`src/rtl/serial_add_sub.sv`:
```
// -----------------------------------------------------------------------------
// serial_add_sub
//
// Bit-serial two's-complement adder/subtractor. Operands are captured on a
// start request, then one bit per clock is processed LSB first through a
// single full-adder cell with a registered carry. The result, carry-out and
// signed overflow are presented with a one-cycle done pulse.
//
// Ports:
//   clk       rising-edge clock
//   rst       asynchronous, active-high reset
//   start     request; accepted only in IDLE or DONE
//   sub       0 = a+b, 1 = a-b; sampled with start
//   a, b      WIDTH-bit operands; sampled with start
//   busy      high while the operation is running
//   done      one-cycle pulse; result/c_out/overflow valid
//   result    WIDTH-bit sum or difference
//   c_out     carry out of the MSB (for subtract: 1 = no borrow)
//   overflow  signed overflow
// -----------------------------------------------------------------------------
module serial_add_sub #(
    parameter int WIDTH = 8
) (
    input  logic             clk,
    input  logic             rst,
    input  logic             start,
    input  logic             sub,
    input  logic [WIDTH-1:0] a,
    input  logic [WIDTH-1:0] b,
    output logic             busy,
    output logic             done,
    output logic [WIDTH-1:0] result,
    output logic             c_out,
    output logic             overflow
);

    localparam int CW = $clog2(WIDTH);
    localparam logic [CW-1:0] LAST = CW'(WIDTH - 1);

    typedef enum logic [1:0] {
        IDLE = 2'd0,
        RUN  = 2'd1,
        DONE = 2'd2
    } state_t;

    state_t           state;
    logic [WIDTH-1:0] opa;
    logic [WIDTH-1:0] opb;
    logic             carry;
    logic [CW-1:0]    cnt;

    // Full-adder cell on the current LSBs.
    logic sum_bit;
    logic carry_next;

    assign sum_bit    = opa[0] ^ opb[0] ^ carry;
    assign carry_next = (opa[0] & opb[0]) | ((opa[0] ^ opb[0]) & carry);

    // NOTE: sequential state uses non-blocking assignments so every register
    // samples pre-edge values, independent of statement order.
    always_ff @(posedge clk or posedge rst) begin
        if (rst) begin
            state    <= IDLE;
            busy     <= 1'b0;
            done     <= 1'b0;
            opa      <= '0;
            opb      <= '0;
            carry    <= 1'b0;
            cnt      <= '0;
            result   <= '0;
            c_out    <= 1'b0;
            overflow <= 1'b0;
        end else begin
            case (state)
                IDLE, DONE: begin
                    done <= 1'b0;
                    if (start) begin
                        state    <= RUN;
                        busy     <= 1'b1;
                        opa      <= a;
                        // Subtraction as a + ~b + 1: invert b, seed carry with 1.
                        opb      <= sub ? ~b : b;
                        carry    <= sub;
                        cnt      <= '0;
                        result   <= '0;
                        c_out    <= 1'b0;
                        overflow <= 1'b0;
                    end else begin
                        state <= IDLE;
                    end
                end

                RUN: begin
                    opa    <= opa >> 1;
                    opb    <= opb >> 1;
                    result <= {sum_bit, result[WIDTH-1:1]};
                    carry  <= carry_next;
                    cnt    <= cnt + 1'b1;
                    if (cnt == LAST) begin
                        state    <= DONE;
                        busy     <= 1'b0;
                        done     <= 1'b1;
                        c_out    <= carry_next;
                        // On the MSB edge the registered carry is the carry
                        // into the MSB, so it is used directly rather than
                        // being latched into a separate register first.
                        overflow <= carry ^ carry_next;
                    end
                end

                default: begin
                    state <= IDLE;
                    busy  <= 1'b0;
                    done  <= 1'b0;
                end
            endcase
        end
    end

endmodule

```
`config.mk`:
```
export PLATFORM = asap7
export DESIGN_NAME = serial_add_sub
export DESIGN_NICKNAME = d
export VERILOG_FILES = /design/src/rtl/serial_add_sub.sv
export SDC_FILE = /design/constraint.sdc
export NUM_CORES = 1
export LEC_CHECK = 0
export BUFFER_PORTS_ARGS = -buffer_cell BUFx2_ASAP7_75t_R
export CORE_ASPECT_RATIO = 0.6
export CORE_MARGIN = 2.5
export CORE_UTILIZATION = 60
export CORNER = WC
export DETAILED_ROUTE_END_ITERATION = 8
export PLACE_DENSITY = 0.85
export SETUP_SLACK_MARGIN = 5.0
export SKIP_CTS_REPAIR_TIMING = 1
export SYNTH_ARGS = -nofsm -noshare
export SYNTH_HDL_FRONTEND = slang
export SYNTH_SLANG_ARGS = --single-unit
```
`constraint.sdc`:
```
# times in ps, capacitances in fF
create_clock -name clk -period 760 [get_ports clk]
set_input_delay 152 -clock clk [delete_from_list [all_inputs] [get_ports clk]]
set_output_delay 152 -clock clk [all_outputs]
set_load 2 [all_outputs]
```
# --- Yosys cells after proc, flatten, opt, wreduce, memory -nomap -nowiden ---
# Cells that the tools add are included.
# W data, S select, Z words.
totals:
  regBits: 34
  inputBits: 20
  out_inout_bits: 12
  wordCells: 53
classes:
  add_sub_neg: 1
  n_eq_ne: 5
  muxes: 24
  bitwise_logic: 7
  reduce_logical: 6
ops:
  columns: ["op", "count"]
  rows:
  - ["$pmux W8 S2", 3]
  - ["$mux W8", 4]
  - ["$mux W1", 9]
  - ["$not A8 Y8", 1]
  - ["$pmux W1 S2", 4]
  - ["$pmux W3 S2", 1]
  - ["$ne A2 B2 Y1 const B", 2]
  - ["$pmux W2 S2", 1]
  - ["$reduce_and A2 Y1", 2]
  - ["$add A3 B1 Y3 const B", 1]
  - ["$eq A3 B3 Y1 const B", 1]
  - ["$mux W3", 1]
  - ["$reduce_and A3 Y1", 1]
  - ["$xor A1 B1 Y1", 3]
  - ["$and A1 B1 Y1", 2]
  - ["$eq A2 B1 Y1 const B", 1]
  - ["$eq A2 B2 Y1 const B", 1]
  - ["$logic_not A2 Y1", 1]
  - ["$mux W2", 1]
  - ["$reduce_bool A2 Y1", 1]
  - ["$reduce_or A2 Y1", 1]
  - ["$or A1 B1 Y1", 1]

# --- Logic depth before layout (Yosys ltp) ---
logic_depth:
  word_depth: 6
  depth_mapped: 6
  depth_no_buf: 4

# --- Least setup slack after synthesis ---
# OpenSTA, ideal clock, no wires.
synth_timing:
  path_type: "input -> register"
  startpoint: "input port start"
  endpoint: "register opa[0]"
  setup_time_ps: 35.4
  arrival_ps: 328.9
  required_ps: 724.6
  path_slack_ps: 395.7
  cell_stages: 6
  path_buffers: 2
  cell_sequence: "AND2x4 -> AO21x2 -> BUFx12f -> BUFx12f -> NOR2x2 -> AO221x2"
synth_between:
  elab_chain_len: 2
synth_rtl:
  columns: ["item", "line", "source"]
  rows:
  - ["start: declaration", "26", "input logic start,"]
  - ["$ne A2 B2 Y1 (no source line)", null, null]
  - ["$reduce_and A2 Y1 (no source line)", null, null]
  - ["end signal: assignment", "94", "opa <= opa >> 1;"]
  - ["end: declaration", "47", "logic [WIDTH-1:0] opa;"]
# Every way passes these cells.
# A chain may end at the register's enable or synchronous reset.

# --- Worst setup path after layout ---
layout_timing:
  startpoint: "register done"
  endpoint: "output port done"
layout_rtl:
  columns: ["item", "line", "source"]
  rows:
  - ["start: declaration", "31", "output logic done,"]
  - ["start signal: assignment", "65", "done <= 1'b0;"]
  - ["start signal: assignment", "76", "done <= 1'b0;"]
  - ["start signal: assignment", "102", "done <= 1'b1;"]
# No word-level cell between the ends.

==> impl_metrics.csv <==
group,metric,value,unit
synthesis,synth_comb_area_leader,"compound AO/OA/AOI/OAI gates",
clock_tree,clockBufferDepth,2,
timing,fin_crit_sh,60.30,%
timing,fin_setup_tns,0,ps
timing,hold_ws,81.97,ps
critical_path,crit_arrival,306,ps
die,core_area,37.43,um2
synthesis,syn-instance-count,149,
finish,syn_to_final_growth,15.43,%
synthesis,ys_seq_area_share,51.53,%
critical_path,slowest_stage,"DFFASRHQNx1",
detailed_routing,viasPerCell,6.833,
synthesis,ys_seq_elements,33,
synthesis,yosys.area.top_type,"DFFASRHQNx1",
finish,final_common_cell,"BUFx2",
synthesis,synth_area_leaders,"DFFASRHQNx1 (52%), XNOR2x2 (5.3%), INVx1 (4.3%)",
hold_path,hold_path.class,"reg -> reg",
placement,place_hpwl,369.5,um
die,core.rowCount,17,
die,die_w,13.21,um
critical_path,path_max_fanout,11,
detailed_routing,wl_m3,222,um
finish,finalNonFillerCells,239,
synthesis,yosys_warnings,1,
detailed_routing,drtAntennaViolNets,0,
detailed_routing,drt_iter0_drc,60,
clock_tree,clock_latency,76,ps
detailed_routing,dr.pass1.iters,4,
clock_tree,cts_sinks,33,
clock_tree,cts_root_buf,"BUFx2",
finish,nNetsFinal,225,
grt,grt_usage,4.515,%
synthesis,syn_area_per_cell,0.1629,um2
timing,clock-skew-final,6.577,ps
synthesis,synth-adder-area-share,0.8408,%
clock_tree,tritoncts,"done",
detailed_routing,wl_m4,62,um
placement,place_inst,231,
finish,n_fill_cell,180,
grt,first_global_vias,1459,
critical_path,crit_buf_inv,2,
synthesis,synthDistinctLibCells,27,
critical_path,path_class,"reg -> out",
die,ioPinCount,32,
power_and_ir_drop,power.leakage,0.2320,uW
placement,gp_congestion,0.5305,
critical_path,cpPeakStageDelay,157,ps
placement,port-buffer-count,31,
run,max_cap_viol_count,0,
die,start_util,64.86,%
clock_tree,cts_made_buffers,5,
timing,rsz0062_at_grt,"no",
finish,regArea,12.51,um2
synthesis,synth_compound_area_share,22.16,%
hold_path,hold_path.startpoint,"opb[2]$_DFFE_PP0P_",
detailed_routing,drc,0,
critical_path,endpoint_kind,"output port",
critical_path,rrSetupSlack,347,ps
grt,grt_max_degree,34,
critical_path,critPathLaunchType,"register",
run_status,status,"complete, no violations",
timing,slew_headroom,33.52,%
critical_path,critPathLaunch,"done$_DFFE_PP0P_",
timing,maxSlewViolCount,0,
grt,overflow,0,
critical_path,critical_path.top_delay_family,"flip-flops",
synthesis,synthDominantCellAreaShare,51.53,%
timing,timing.fmax,2.182,GHz
detailed_routing,routed_wl,479,um
die,die_area,131.1,um2
synthesis,yosys.area_share.xor_xnor,5.285,%
clock_tree,clk_pin_slew_worst_paths,45,ps
finish,drive_gt1_share,34.15,%
detailed_routing,vias,1633,
synthesis,yosys.area_share.simple,9.009,%
critical_path,required,608,ps
power_and_ir_drop,powerDensity,6390,nW/um2
power_and_ir_drop,ir_drop,0.002107,V
timing,setup_violations,0,
finish,layout_common_cells,"BUFx2 (39), DFFASRHQNx1 (33), TIEHIx1 (33)",
finish,diodes,0,
critical_path,cp_cell_sequence,"INVx2 > BUFx2",
timing,finalCriticalPeriod,458.3,ps
detailed_routing,wl_m2,156,um
detailed_routing,routed.top_layer,"M5",
clock_tree,ctsHtreeMaxLevel,2,
grt,grt_first_pass_wirelength,748,um
timing,tightest_slew,212.7,ps
die,die_height,9.927,um
detailed_routing,post_drt_wl_per_cell,2.004,um
finish,multiInputGateArea,9.054,um2
critical_path,r2r-start,"state[0]$_DFFE_PP0P_",
synthesis,netlist_area,24.28,um2
timing,hold_viol,0,
metal layers:
| layer | track usage [%] | up-vias |
|---|---|---|
| M7 | 0 | - |
| M6 | 0 | 0 |
| M5 | 2.561 | 0 |
| M4 | 2.649 | 37 |
| M3 | 8.105 | 122 |
| M2 | 9.010 | 900 |
| M1 | - | 574 |
through the flow:
stage | utilization (%) | cell area, um2 | total power [uW] | setup WS, ps
3_5_place_dp | 73.32 | 27.44 | 158.9 | 346.7
6_report | 74.87 | 28.02 | 179.1 | 301.7
5_1_grt | 74.87 | 28.02 | 185.8 | 288.7
2_1_floorplan | - | 25.68 | 155.1 | 395.7
4_1_cts | 74.87 | 28.02 | 179.1 | 302.8
3_3_place_gp | 73.32 | 27.44 | 156.1 | 352.4
sequential cells by signal, summed over array words and instances (netlist names):
register	flops
opb	8
opa	8
result	8
carry	1
state	1
c_out	1
done	1
overflow	1
busy	1
cnt	3
cells by family after synthesis:
group / after synthesis
flip-flops: 33
adder cells (fa/ha/maj): 1
AND/OR/NAND/NOR: 22
AO/OA/AOI/OAI: 43
buffers and inverters: 41
other: 1
XOR/XNOR: 8
final timing paths:
kind,to,cells after the start
worst max-delay path,done,2
worst min-delay path,opb[2]$_DFFE_PP0P_,1
worst max register to register,opa[6]$_DFFE_PP0P_,4
worst min register to register,opb[2]$_DFFE_PP0P_,1
max in group asynchronous,cnt[1]$_DFFE_PP0P_,2
min in group asynchronous,opb[3]$_DFFE_PP0P_,2
area by class of cell:
cell class	instances	share of cell area, %
clock buffer	8	2.081
inverter	26	4.214
multi-input combinational	74	32.31
sequential	33	44.64
tap	34	3.538
tie	33	5.151
timing repair buffer	31	8.065
cell usage after synthesis (all sizes together):
library cell	count
AND2	2
AND3	1
AO21	7
AO221	8
AO32	8
BUF	15
DFFASRHQN	33
FA	1
INV	26
NAND2	4
NOR2	11
OA211	4
OA22	7
OAI21	6
OAI22	3
OR3	3
OR4	1
TIEHI	1
XNOR2	8
report_power, final:
| group | internal, uW | switching, uW | leakage, uW | total (uW) |
|---|---|---|---|---|
| Sequential | 62.1 | 14.0 | 0.0724 | 76.2 |
| Combinational | 37.5 | 44.3 | 0.152 | 82.0 |
| Clock | 8.21 | 12.7 | 0.00754 | 20.9 |
Power figures use the tool's default switching activity.
